`config.mk`:
```
export PLATFORM = asap7
export DESIGN_NAME = tdm_slot_arbiter
export DESIGN_NICKNAME = d
export VERILOG_FILES = /design/src/rtl/tdm_slot_arbiter.sv
export SDC_FILE = /design/constraint.sdc
export NUM_CORES = 1
export LEC_CHECK = 0
export BUFFER_PORTS_ARGS = -buffer_cell BUFx4_ASAP7_75t_R
export CORE_MARGIN = 1
export CORE_UTILIZATION = 45
export CORNER = BC
export DETAILED_ROUTE_END_ITERATION = 8
export HOLD_SLACK_MARGIN = 8.0
export PLACE_DENSITY = 0.69
export SETUP_SLACK_MARGIN = 40.0
export SKIP_CTS_REPAIR_TIMING = 1
export SLEW_MARGIN = 20
export SYNTH_ARGS = -nofsm -noshare
export SYNTH_HDL_FRONTEND = slang
export SYNTH_SLANG_ARGS = --single-unit
```
`constraint.sdc`:
```
# times in ps, capacitances in fF
create_clock -name clock -period 270 [get_ports clock]
set_clock_uncertainty 20 [all_clocks]
set_input_delay 81 -clock clock [delete_from_list [all_inputs] [get_ports clock]]
set_output_delay 81 -clock clock [all_outputs]
set_load 5 [all_outputs]
```
`src/rtl/tdm_slot_arbiter.sv`:
```
// Time-division bus arbiter: grants channel i only while the ring-counter token
// selects slot i, holds the grant until release or timeout, and flags bad tokens.
module tdm_slot_arbiter #(
   parameter int N    = 4,
   parameter int TMO  = 15,
   parameter int IDXW = $clog2(N)
) (
   input  logic            clock,
   input  logic            rst,
   input  logic [N-1:0]    slot,
   input  logic [N-1:0]    req,
   input  logic            rel,
   output logic [N-1:0]    gnt,
   output logic [IDXW-1:0] owner,
   output logic            busy,
   output logic            timeout,
   output logic            slot_err,
   output logic [7:0]      gnt_count
);

   typedef enum logic [1:0] {IDLE, GRANT, GAP} state_t;

   state_t          state, state_n;
   logic [N-1:0]    pending, pending_n, clr;
   logic [N-1:0]    gnt_n;
   logic [IDXW-1:0] owner_n, idx;
   logic            busy_n, timeout_n, slot_err_n, onehot;
   logic [7:0]      cnt, cnt_n, gnt_count_n;

   always_ff @(posedge clock) begin
      if (!rst) begin
         state     <= IDLE;
         pending   <= '0;
         gnt       <= '0;
         owner     <= '0;
         busy      <= 1'b0;
         timeout   <= 1'b0;
         slot_err  <= 1'b0;
         cnt       <= '0;
         gnt_count <= '0;
      end else begin
         state     <= state_n;
         pending   <= pending_n;
         gnt       <= gnt_n;
         owner     <= owner_n;
         busy      <= busy_n;
         timeout   <= timeout_n;
         slot_err  <= slot_err_n;
         cnt       <= cnt_n;
         gnt_count <= gnt_count_n;
      end
   end

   always_comb begin
      onehot = ($countones(slot) == 1);
      idx    = '0;
      for (int unsigned i = 0; i < N; i++) begin
         if (slot[i]) idx = IDXW'(i);
      end
   end

   always_comb begin
      state_n     = state;
      gnt_n       = gnt;
      owner_n     = owner;
      busy_n      = busy;
      timeout_n   = timeout;
      cnt_n       = cnt;
      gnt_count_n = gnt_count;
      clr         = '0;
      slot_err_n  = slot_err | ~onehot;

      case (state)
         IDLE: begin
            gnt_n = '0;
            // Decision uses the registered slot_err, so the edge that first sees a bad token cannot grant either.
            if (onehot && pending[idx] && !slot_err) begin
               gnt_n[idx]  = 1'b1;
               owner_n     = idx;
               busy_n      = 1'b1;
               cnt_n       = '0;
               gnt_count_n = gnt_count + 8'd1;
               clr[idx]    = 1'b1;
               state_n     = GRANT;
            end
         end
         GRANT: begin
            if (rel) begin
               gnt_n   = '0;
               busy_n  = 1'b0;
               state_n = GAP;
            end else if (cnt == 8'(TMO - 1)) begin
               gnt_n     = '0;
               busy_n    = 1'b0;
               timeout_n = 1'b1;
               state_n   = GAP;
            end else begin
               cnt_n = cnt + 8'd1;
            end
         end
         GAP: begin
            gnt_n     = '0;
            timeout_n = 1'b0;
            state_n   = IDLE;
         end
         default: begin
            gnt_n   = '0;
            busy_n  = 1'b0;
            state_n = IDLE;
         end
      endcase

      // A new request on the same edge as its grant survives the clear.
      pending_n = (pending & ~clr) | req;
   end

endmodule

```
After elaboration in Yosys (flattened, before gate mapping) --
Cells that the tools add are included.
Word-level totals: output and inout bits 17, bits in registers 31
Cells by class: eq/ne operators 9, bitwise operators 6, $add $sub $neg 5, mux-type cells 27, reductions and logical operators 12, $lt $le $gt $ge 2
Operator list (count):
- $mux 8 | 3
- $add 8x1->8 const B | 2
- $mux 4 | 4
- $pmux 8 s2 | 1
- $mux 2 | 5
- $eq 8x4->1 const B | 1
- $mux 1 | 8
- $ne 2x2->1 const B | 4
- $pmux 4 s2 | 1
- $reduce_and 3->1 | 2
- $add 1x1->2 | 2
- $and 4x4->4 | 1
- $not 4->4 | 1
- $or 4x4->4 | 1
- $pmux 2 s2 | 1
- $reduce_and 2->1 | 2
- $reduce_and 4->1 | 1
- $reduce_bool 2->1 | 2
- $add 2x2->3 | 1
- $eq 3x1->1 const B | 1
- $logic_and 1x1->1 | 3
- $lt 2x3->1 const B | 1
- $ne 3x3->1 const B | 1
- $pmux 1 s3 | 1
- 10 further kinds | 11

Logic depth before layout (Yosys ltp) --
Gate-level depths: netlist (run 1).
word-level depth 12, depth in mapped cells 7

Worst setup path before layout (run 1) --
No wires, ideal clock.
kind input -> register, start input slot[1], end register gnt_count[7], arrival time 213.1 ps, slack 21.9 ps, stages on the path 7, cells stage by stage BUFx6f > INVx1 > AND4x1 > OA31x2 > BUFx6f > AND5x1 > AO21x2
On the way: longest elaborated chain between the ends 8
RTL lines:
- start, declared | RTL line 10 | input logic [N-1:0] slot,
- $mux 1 | RTL line 58 | if (slot[i]) idx = IDXW'(i);
- $mux 2 (2 in a row) | RTL line 58
- $bmux 1 s2 | RTL line 77 | if (onehot && pending[idx] && !slot_err) begin
- $mux 1 (not written as such) | RTL line 77
- $logic_and 1x1->1 (*) (2 in a row) | RTL line 77
- $reduce_and 2->1 (no line) (*)
- end signal, assigned | RTL line 50 | gnt_count <= gnt_count_n;
- end, declared | RTL line 18 | output logic [7:0] gnt_count
Every way passes the cells marked *; elsewhere a longest branch is shown, timed or not. The select of a mux whose other input is x is not followed. A chain may end at the register's enable or synchronous reset.

Worst setup path in the final report (run 1) --
start register gnt_count[1], end output gnt_count[1]
No word-level cell between the ends.

==> results of run 1 <==
## power by group through the flow
stage          logic [mW]  registers, mW  clock network [mW]
4_1_cts            0.0521          0.179               0.124
5_1_grt            0.0540          0.179               0.130
6_report           0.0519          0.179               0.123
3_5_place_dp       0.0519          0.186                   0
2_1_floorplan      0.0472          0.185                   0
3_3_place_gp       0.0517          0.186                   0
## cell families after synthesis
logic type / count (synthesis) / synth area share [%]
simple gates: 82 / 31.3
buf+inv: 44 / 9.89
compound gates: 43 / 23.5
flops: 31 / 34.6
xor+xnor: 1 / 0.670
## critical path: cells and delay by family (launching register included)
family / cells / cell delay (ps)
buf+inv: 2 / 39
flops: 1 / 47
## final timing paths
path | end | slack, ps | from
worst min-delay path | pending[1] | 23 | pending[1]
worst max-delay path | gnt_count[1] | 45 | gnt_count[1]
worst min register to register | pending[1] | 23 | pending[1]
worst max register to register | cnt[7] | 61 | cnt[0]
## cell type report
type | count | share of cell area, %
sequential | 31 | 29.5
multi-input combinational | 126 | 48.4
tap | 54 | 5.14
clock buffer | 7 | 2.33
inverter | 34 | 5.14
timing repair buffer | 28 | 9.28
clock inverter | 1 | 0.238
## cells in the mapped netlist (all sizes together)
library cell	number	area (µm²)
INV	34	1.49
DFFHQN	31	9.04
AND2	16	1.40
OR3	13	1.18
AND3	12	1.17
BUF	10	1.09
AND4	9	0.919
OA21	9	0.919
NOR2	8	0.700
AO21	7	0.642
NAND2	6	0.583
OR4	6	0.612
OA211	5	0.583
OA31	5	1.09
OR2	5	0.525
AO31	4	0.933
AND5	3	0.525
AO221	3	0.437
AO22	2	0.277
AO32	2	0.233
AOI211	2	0.350
NOR3	2	0.321
OR5	2	0.233
AO211	1	0.233
AOI21	1	0.117
AOI221	1	0.204
OAI21	1	0.117
XNOR2	1	0.175
## metal layers
layer / vias to the layer above / global-route usage [%] / share of wire (%)
M1: 753 / - / -
M2: 970 / 15.0 / 42
M3: 88 / 12.4 / 46
M4: 25 / 2.55 / 7.0
M5: 0 / 2.67 / 4.3
M6: 0 / 0 / 0
M7: - / 0 / 0
## sequential cells by signal (all words and copies together) (netlist names)
signal and flops:
cnt 8, gnt_count 8, gnt 4, pending 4, owner 2, state 2, busy 1, slot_err 1
timeout 1
## per-stage QoR
stage	instance area (µm²)	power (mW)	setup WS [ps]	hold WS (ps)
2_1_floorplan	26.9	0.232	33.3	20.3
3_3_place_gp	29.8	0.237	9.98	22.1
3_5_place_dp	29.8	0.237	8.80	22.0
4_1_cts	30.6	0.355	41.7	23.2
5_1_grt	30.6	0.363	40.3	24.6
6_report	30.6	0.354	45.2	23.1
==> results by group, run 1 <==
Power and ir drop
  • Clock share of power: 34.8%
  • Net switching power figure: around 0.095 mW
  • Total power density per cell area: 11600 mW/mm²
  • Sw Share: between 20% and 30%
  • Portion of total power attributed to combinational logic: between 10 and 15%
  • Flop pwr share: a little over 50%
  • Cell Int Power: between 0.2 and 0.3 mW
  • Static power due to leakage: roughly 19 nW
  • Highest ir drop seen on vdd: 0.00221 V

Route
  • Routed WL: 470 µm
  • Routed length on M4: around 33 µm
  • Final ANT Viol Nets: 0
  • Routed wire length on M3: 217 µm
  • Vias: approximately 1800
  • Iteration-0 DRC count of the detailed router: 36
  • Pre-Repair DR Iteration Count: 4
  • Wire length per cell: roughly 1.7 µm
  • Length of routed wiring on M2: roughly 200 µm
  • Drc violations: 0
  • Vias per std cell: between 6 and 7

Placement
  • PortBufs: 27
  • Cell count after placement: 273
  • Detailed placement HPWL: 352 µm
  • Final estimated routing congestion in global placement: approximately 0.51

Setup path
  • Required time at the endpoint of the critical path: 169 ps
  • Crit path launch type: flip-flop
  • Worst setup EP type: output pin
  • Start-to-end type of the worst setup path: reg -> out
  • Cells along the critical path: INVx1, BUFx4
  • Critical-path cell with the highest stage delay: DFFHQNx1
  • Peak fanout along the critical path: 4
  • Signal arrival time at the worst endpoint: around 120 ps
  • Reg2Reg Depth: 5
  • Maximum cell stage delay along the critical path: between 40 and 50 ps

Hold path
  • Hold Path Stages: 1
  • Worst min-delay path class: reg -> reg

Clocking
  • Cts bufs inserted: 5
  • Worst-Skew Late Latency: between 30 and 40 ps
  • Num Clock Sinks: 31
  • Clock transition at the registers of the reported paths: 22 ps
  • Worst-case clock buffer depth: 2
  • Clock tree from TritonCTS: done
  • CTS Root Cell: BUFx2
  • H-tree depth reported by CTS: 2

Finish
  • Number of nets in the layout: roughly 240
  • Area growth syn-to-layout: 17.4%
  • Fraction of final layout cells sized beyond drive strength 1: between 40% and 50%
  • Post-layout instance count excluding filler cells: between 200 and 300
  • Final core area utilization: 55.6%
  • Storage cell area: approximately 9 µm²
  • Most common library cell in the layout ignoring fill and taps: DFFHQNx1
  • Number of diodes added for antenna fixing: 0
  • Commonest cells after routing, fill and taps aside: 31 x DFFHQNx1, 30 x INVx1, 27 x BUFx4
  • Total of fill cells in the finished design: between 200 and 300
  • Multi-input gate area: about 15 µm²

Global routing
  • Via count of the first global-routing pass: around 1700
  • Wire length of the first global-routing pass: ~750 µm
  • All-Layer GR Usage: under 10%
  • Maximum number of pins on one net before global-route repair: 36
  • Congestion Overflow GR: 0

STA
  • Final setup violation count: 0
  • Final critical-path share of the clock period: between 80 and 90%
  • Total count of hold-check failures in the final report: 0
  • Maximum operating frequency: about 4400 MHz
  • Clock period minus worst slack: between 200 and 250 ps
  • Final Slew Violations: 0
  • Final-layout setup total negative slack: 0 ps
  • Setup repair after global routing missed its margin: no
  • Worst slew slack as a fraction of its limit: a little under 80%
  • Worst Max-Slew Pin Slew: about 66 ps

Logic synthesis
  • Summed instance area of the synthesized netlist: between 20 and 30 µm²
  • Post-synthesis instance total: 201
  • Proportion of synthesized chip area in sequential cells: 34.6%
  • Nets in the synthesized netlist: 212
  • Yosys reg bits: 31
  • Synthesized area divided by synthesized cell count: 0.130 µm²
  • Warnings, synthesis: 1
  • Number of distinct library cell variants in the gate-level netlist after synthesis: 36

Status
  • Outcome: finished clean

Flow run
  • Max cap viols: 0

Die
  • Placeable Area: between 50 and 60 µm²
  • Die area: slightly above 90 µm²
  • Overall die height: 9.62 µm
  • Initial core utilization: between 40 and 50%
  • Top-level I/O count: 28
  • Die X-Extent: between 9 and 10 µm
  • Std-Cell Rows: 27
Power figures use the tool's default switching activity.
==> run 2: changes to the inputs <==
Settings changed: PLACE_DENSITY 0.69 to 0.71.
Clock period 270 ps to 180 ps, I/O delays scaled along.
==> run 2 against run 1 <==
The flow now finishes with violations (negative setup slack). Count of clock-buffer cells in the layout unchanged. Final cell count up 22%. Sequential cell count unchanged. Critical path depth grew 1. Total power is 58% higher. Final area rose by 26%. Non-clock buffer count rose by 60. Combinational power is 120% higher. Critical path type unchanged. Critical endpoint is now gnt_count[0]. Largest cell class unchanged. Largest power group unchanged.
==> results by group, run 2 (same netlist as run 1, synthesis figures left out) <==
Status
  • Outcome: complete, but fails checks
  • Failing checks: negative setup slack

STA
  • Worst Max-Slew Pin Slew: 34.9 ps (-30.9 ps)
  • Final Slew Violations: 0 (unchanged)
  • Maximum operating frequency: ~5200 MHz
  • Total count of hold-check failures in the final report: 0 (unchanged)
  • Final setup violation count: 31 (+31)
  • Worst-case setup margin in the final layout: -12.9 ps (-58.1 ps)
  • Worst slew slack as a fraction of its limit: 89.1% (+9.7 points)
  • Final-layout setup total negative slack: -183 ps (-183 ps)
  • Clock period minus worst slack: 193 ps
  • Setup repair after global routing missed its margin: yes
  • Final critical-path share of the clock period: 107%

Route
  • Final ANT Viol Nets: 0 (unchanged)
  • Routed wire length on M3: 291 µm (+34%)
  • Drc violations: 0 (unchanged)
  • Pre-Repair DR Iteration Count: 4 (unchanged)
  • Routed WL: 594 µm (+26%)
  • Routed length on M4: 56 µm (+70%)
  • Vias: 2214 (+21%)
  • Length of routed wiring on M2: 230 µm (+16%)
  • Vias per std cell: 6.47 (-0.92%)
  • Wire length per cell: 1.74 µm (+3.8%)
  • Iteration-0 DRC count of the detailed router: 15 (-58%)

Setup path
  • Start of the worst register-to-register path: cnt[0]
  • Signal arrival time at the worst endpoint: 119 ps (-5 ps)
  • Start-to-end type of the worst setup path: reg -> out
  • Required time at the endpoint of the critical path: 106 ps (-63 ps)
  • Worst setup path start: gnt_count[0]
  • Worst setup EP type: output pin
  • Peak fanout along the critical path: 3 (-1)
  • Crit path launch type: flip-flop

Die
  • Overall die height: 9.62 µm (unchanged)
  • Die X-Extent: 9.62 µm (unchanged)
  • Placeable Area: 55.1 µm² (unchanged)
  • Top-level I/O count: 28 (unchanged)
  • Die area: 92.4 µm² (unchanged)
  • Initial core utilization: 47.4% (unchanged)
  • Std-Cell Rows: 27 (unchanged)

Finish
  • Total of fill cells in the finished design: 253 (-10%)
  • Largest registers: cnt (8), gnt_count (8)
  • Fraction of final layout cells sized beyond drive strength 1: 60.1% (+19 points)
  • Number of diodes added for antenna fixing: 0 (unchanged)
  • Area growth syn-to-layout: 47.5%
  • Final core area utilization: 69.9% (+14 points)
  • Number of nets in the layout: 299 (+26%)
  • Commonest cells after routing, fill and taps aside: 53 x BUFx3, 31 x DFFHQNx1, 26 x BUFx6f
  • Most common library cell in the layout ignoring fill and taps: BUFx3
  • Post-layout instance count excluding filler cells: 342 (+22%)

Global routing
  • Via count of the first global-routing pass: 1848 (+9.1%)
  • Wire length of the first global-routing pass: 827 µm (+9.7%)
  • Congestion Overflow GR: 0 (unchanged)
  • All-Layer GR Usage: 7.18% (+0.52 points)
  • Maximum number of pins on one net before global-route repair: 20 (-44%)

Clocking
  • H-tree depth reported by CTS: 2 (unchanged)
  • Clock transition at the registers of the reported paths: 22 ps (about the same)
  • Cts bufs inserted: 5 (unchanged)
  • Worst-Skew Late Latency: 37 ps (about the same)
  • CTS Root Cell: BUFx2
  • Clock tree from TritonCTS: done
  • Worst-case clock buffer depth: 2 (unchanged)
  • Num Clock Sinks: 31 (unchanged)

Placement
  • PortBufs: 27 (unchanged)
  • Cell count after placement: 310 (+14%)
  • Detailed placement HPWL: 399 µm (+13%)
  • Final estimated routing congestion in global placement: 0.524 (+3.2%)

Power and ir drop
  • Highest ir drop seen on vdd: 0.00335 V (+52%)
  • Total power density per cell area: 14500 mW/mm² (+26%)
  • Static power due to leakage: 29.9 nW (+59%)

Flow run
  • Max cap viols: 0 (unchanged)

Hold path
  • Worst min-delay path class: in -> reg
  • Launch instance of the worst min-delay path: req[2]
[run 2: worst max-delay path, stage by stage, from the launching register on]
cell and delay [ps]:
DFFHQNx1 44, BUFx3 19, INVx3 6, BUFx6f 13
[run 2: layer usage]
| metal | GRT usage [%] | up-vias | share of wire (%) |
|---|---|---|---|
| M7 | 0 | - | 0 |
| M6 | 0 | 0 | 0 |
| M5 | 2.38 | 0 | 2.5 |
| M4 | 2.33 | 27 | 9.4 |
| M3 | 13.6 | 151 | 49 |
| M2 | 16.7 | 1154 | 39 |
| M1 | - | 882 | - |
[run 2: per-stage QoR]
stage | worst slack [ps] | hold slack, ps | cell area, µm² | power [mW]
final | -12.9 | 13.3 | 38.5 | 0.560
after floorplan | -29.7 | 20.2 | 27.0 | 0.350
after detailed placement | -50.1 | 25.6 | 33.2 | 0.372
after global routing | -16.2 | 11.8 | 38.5 | 0.571
after CTS | -21.9 | 13.8 | 34.0 | 0.541
after global placement | -49.3 | 25.6 | 33.2 | 0.372
[run 2: worst paths after layout]
kind                   to  slack [ps]  cells after the start
min reg2reg        gnt[2]          27                      2
min            pending[2]          13                      2
max          gnt_count[0]         -13                      3
max reg2reg        cnt[7]         -10                      5
[run 2: cell type report]
| class | instances | area [µm²] | area share [%] |
|---|---|---|---|
| inverters | 34 | 1.79 | 4.66 |
| well taps | 54 | 1.57 | 4.09 |
| flip-flops and latches | 31 | 9.04 | 23.5 |
| multi-input cells | 128 | 15.7 | 40.8 |
| repair buffers | 88 | 9.67 | 25.1 |
| clock buffers | 7 | 0.714 | 1.86 |
[run 2: power breakdown]
part           total, mW  leakage [nW]  internal (mW)  switching, mW
clock              0.180         0.533         0.0881         0.0920
sequential         0.268          5.07          0.264        0.00374
combinational      0.112          24.3         0.0576         0.0547
==> run 3: changes to the inputs <==
Settings changed: REMOVE_ABC_BUFFERS set to 1.
==> run 3 against run 2 <==
The run still ends with negative setup slack unresolved. Critical endpoint unchanged. Die area unchanged. Worst setup slack improved by 0.21 ps. Global-route usage increased by 0.11 points. Sequential share of layout area up 0.63 points. Critical path type unchanged. Combinational power about the same. Hold slack got worse by 1.1 ps.
==> results by group, run 3 (same netlist as run 1, synthesis figures left out) <==
Global routing
  • All-Layer GR Usage: 7.30% (+0.11 points)
  • Congestion Overflow GR: 0 (unchanged)
  • Maximum number of pins on one net before global-route repair: 14 (-30%)
  • Wire length of the first global-routing pass: 835 µm (+0.97%)
  • Via count of the first global-routing pass: 1932 (+4.5%)

STA
  • Final-layout worst hold slack: 12.2 ps (-1.10 ps)
  • Worst-case setup margin in the final layout: -12.7 ps (+0.211 ps)
  • Final-layout setup total negative slack: -108 ps (+75.2 ps)
  • Clock period minus worst slack: 193 ps (-0.211 ps)
  • Worst slew slack as a fraction of its limit: 89.5% (+0.43 points)
  • Final critical-path share of the clock period: 107% (-0.12 points)
  • Maximum operating frequency: 5190 MHz (+0.11%)
  • Setup repair after global routing missed its margin: yes
  • Worst Max-Slew Pin Slew: 33.5 ps (-1.38 ps)
  • Final setup violation count: 19 (-39%)
  • Final Slew Violations: 0 (unchanged)
  • Total count of hold-check failures in the final report: 0 (unchanged)

Placement
  • Place WS: -59.2 ps (-9.08 ps)
  • PortBufs: 27 (unchanged)
  • Cell count after placement: 309 (-0.32%)
  • Final estimated routing congestion in global placement: 0.516 (-1.4%)
  • Detailed placement HPWL: 393 µm (-1.4%)
  • Placed standard-cell area: 32.7 µm² (-1.5%)

Finish
  • Area growth syn-to-layout: 43.7%
  • Largest registers: cnt (8), gnt_count (8)
  • Commonest cells after routing, fill and taps aside: 55 x BUFx3, 31 x DFFHQNx1, 23 x BUFx6f
  • Number of nets in the layout: 299 (unchanged)
  • Number of diodes added for antenna fixing: 0 (unchanged)
  • Multi-input gate area: 15.2 µm² (-3.4%)
  • Design Area, Final: 37.5 µm² (-2.6%)
  • Storage cell area: 9.04 µm² (unchanged)
  • Final core area utilization: 68.0% (-1.8 points)
  • Total of fill cells in the finished design: 286 (+13%)
  • Fraction of final layout cells sized beyond drive strength 1: 57.8% (-2.3 points)
  • Post-layout instance count excluding filler cells: 343 (+0.29%)
  • Most common library cell in the layout ignoring fill and taps: BUFx3

Die
  • Overall die height: 9.62 µm (unchanged)
  • Std-Cell Rows: 27 (unchanged)
  • Initial core utilization: 47.4% (unchanged)
  • Die area: 92.4 µm² (unchanged)
  • Die X-Extent: 9.62 µm (unchanged)
  • Top-level I/O count: 28 (unchanged)
  • Placeable Area: 55.1 µm² (unchanged)

Route
  • Wire length per cell: 1.61 µm (-7.3%)
  • Pre-Repair DR Iteration Count: 4 (unchanged)
  • Vias: 2121 (-4.2%)
  • Final ANT Viol Nets: 0 (unchanged)
  • Drc violations: 0 (unchanged)
  • Vias per std cell: 6.18 (-4.5%)
  • Routed WL: 552 µm (-7.1%)
  • Iteration-0 DRC count of the detailed router: 21 (+6)

Power and ir drop
  • Static power due to leakage: 28.8 nW (-3.7%)
  • Overall power consumption: 0.566 mW (+0.99%)
  • Highest ir drop seen on vdd: 0.00418 V (+25%)
  • Total power density per cell area: 15100 mW/mm² (+3.7%)

Setup path
  • Register-to-register setup slack: -8 ps (+2 ps)
  • Worst reg2reg path endpoint: gnt_count[7]
  • Start-to-end type of the worst setup path: reg -> out
  • Crit path launch type: flip-flop
  • Signal arrival time at the worst endpoint: 119 ps (about the same)
  • Peak fanout along the critical path: 3 (unchanged)
  • Required time at the endpoint of the critical path: 106 ps (about the same)
  • Reg2Reg Depth: 6 (+1)
  • Start of the worst register-to-register path: gnt_count[2]
  • Worst setup EP type: output pin

Clocking
  • Worst-Skew Late Latency: 39 ps (about the same)
  • Clock transition at the registers of the reported paths: 23 ps (about the same)
  • H-tree depth reported by CTS: 2 (unchanged)
  • Clock tree from TritonCTS: done
  • Worst-case clock buffer depth: 2 (unchanged)
  • Num Clock Sinks: 31 (unchanged)
  • Cts bufs inserted: 5 (unchanged)
  • CTS Root Cell: BUFx2

Hold path
  • Hold Path Stages: 2 (unchanged)
  • Sink of the worst hold path: pending[2]
  • Launch instance of the worst min-delay path: req[2]
  • Worst min-delay path class: in -> reg

Flow run
  • Max cap viols: 0 (unchanged)

Status
  • Outcome: complete, but fails checks
  • Failing checks: negative setup slack
## run 3: cell types whose count changed in the layout (fill, tap and decap cells not counted), sizes merged
| cell | previous run | this run |
|---|---|---|
| INV | 34 | 35 |
## run 3: where the power goes
part	switching (mW)	internal (mW)	total (mW)
sequential	0.00354	0.264	0.268
combinational	0.0529	0.0571	0.110
clock	0.0973	0.0909	0.188
total	0.154	0.412	0.566
## run 3: final cells by class
cell class / instances / share of cell area (%)
well taps: 54 / 4.20
multi-input cells: 128 / 40.5
inverters: 34 / 4.55
flip-flops and latches: 31 / 24.1
clock inverters: 1 / 0.194
repair buffers: 88 / 24.6
clock buffers: 7 / 1.91
## run 3: critical path, cell delays in order (launching register included)
cell,delay (ps)
DFFHQNx1,41
BUFx3,18
INVx3,7
BUFx6f,14
## run 3: per-layer routing
layer  wire length [µm]  vias to the layer above  share of wire [%]  global-route usage, %
M4                   42                       24                7.6                   2.65
M1                    -                      882                  -                      -
M3                  268                      100                 49                   14.2
M2                  222                     1115                 40                   15.7
M7                    0                        -                  0                      0
M6                    0                        0                  0                      0
M5                   19                        0                3.4                   3.10
## run 3: how the worst max path moves through the flow
stage                      start      endpoint  slack [ps]  cells past startpoint
floorplan                slot[1]        gnt[0]         -25                      5
global placement         slot[1]        gnt[0]         -56                      6
detailed placement       slot[1]        gnt[0]         -59                      6
CTS                 gnt_count[0]  gnt_count[0]         -31                      3
global route        gnt_count[0]  gnt_count[0]         -17                      3
finish              gnt_count[0]  gnt_count[0]         -13                      3
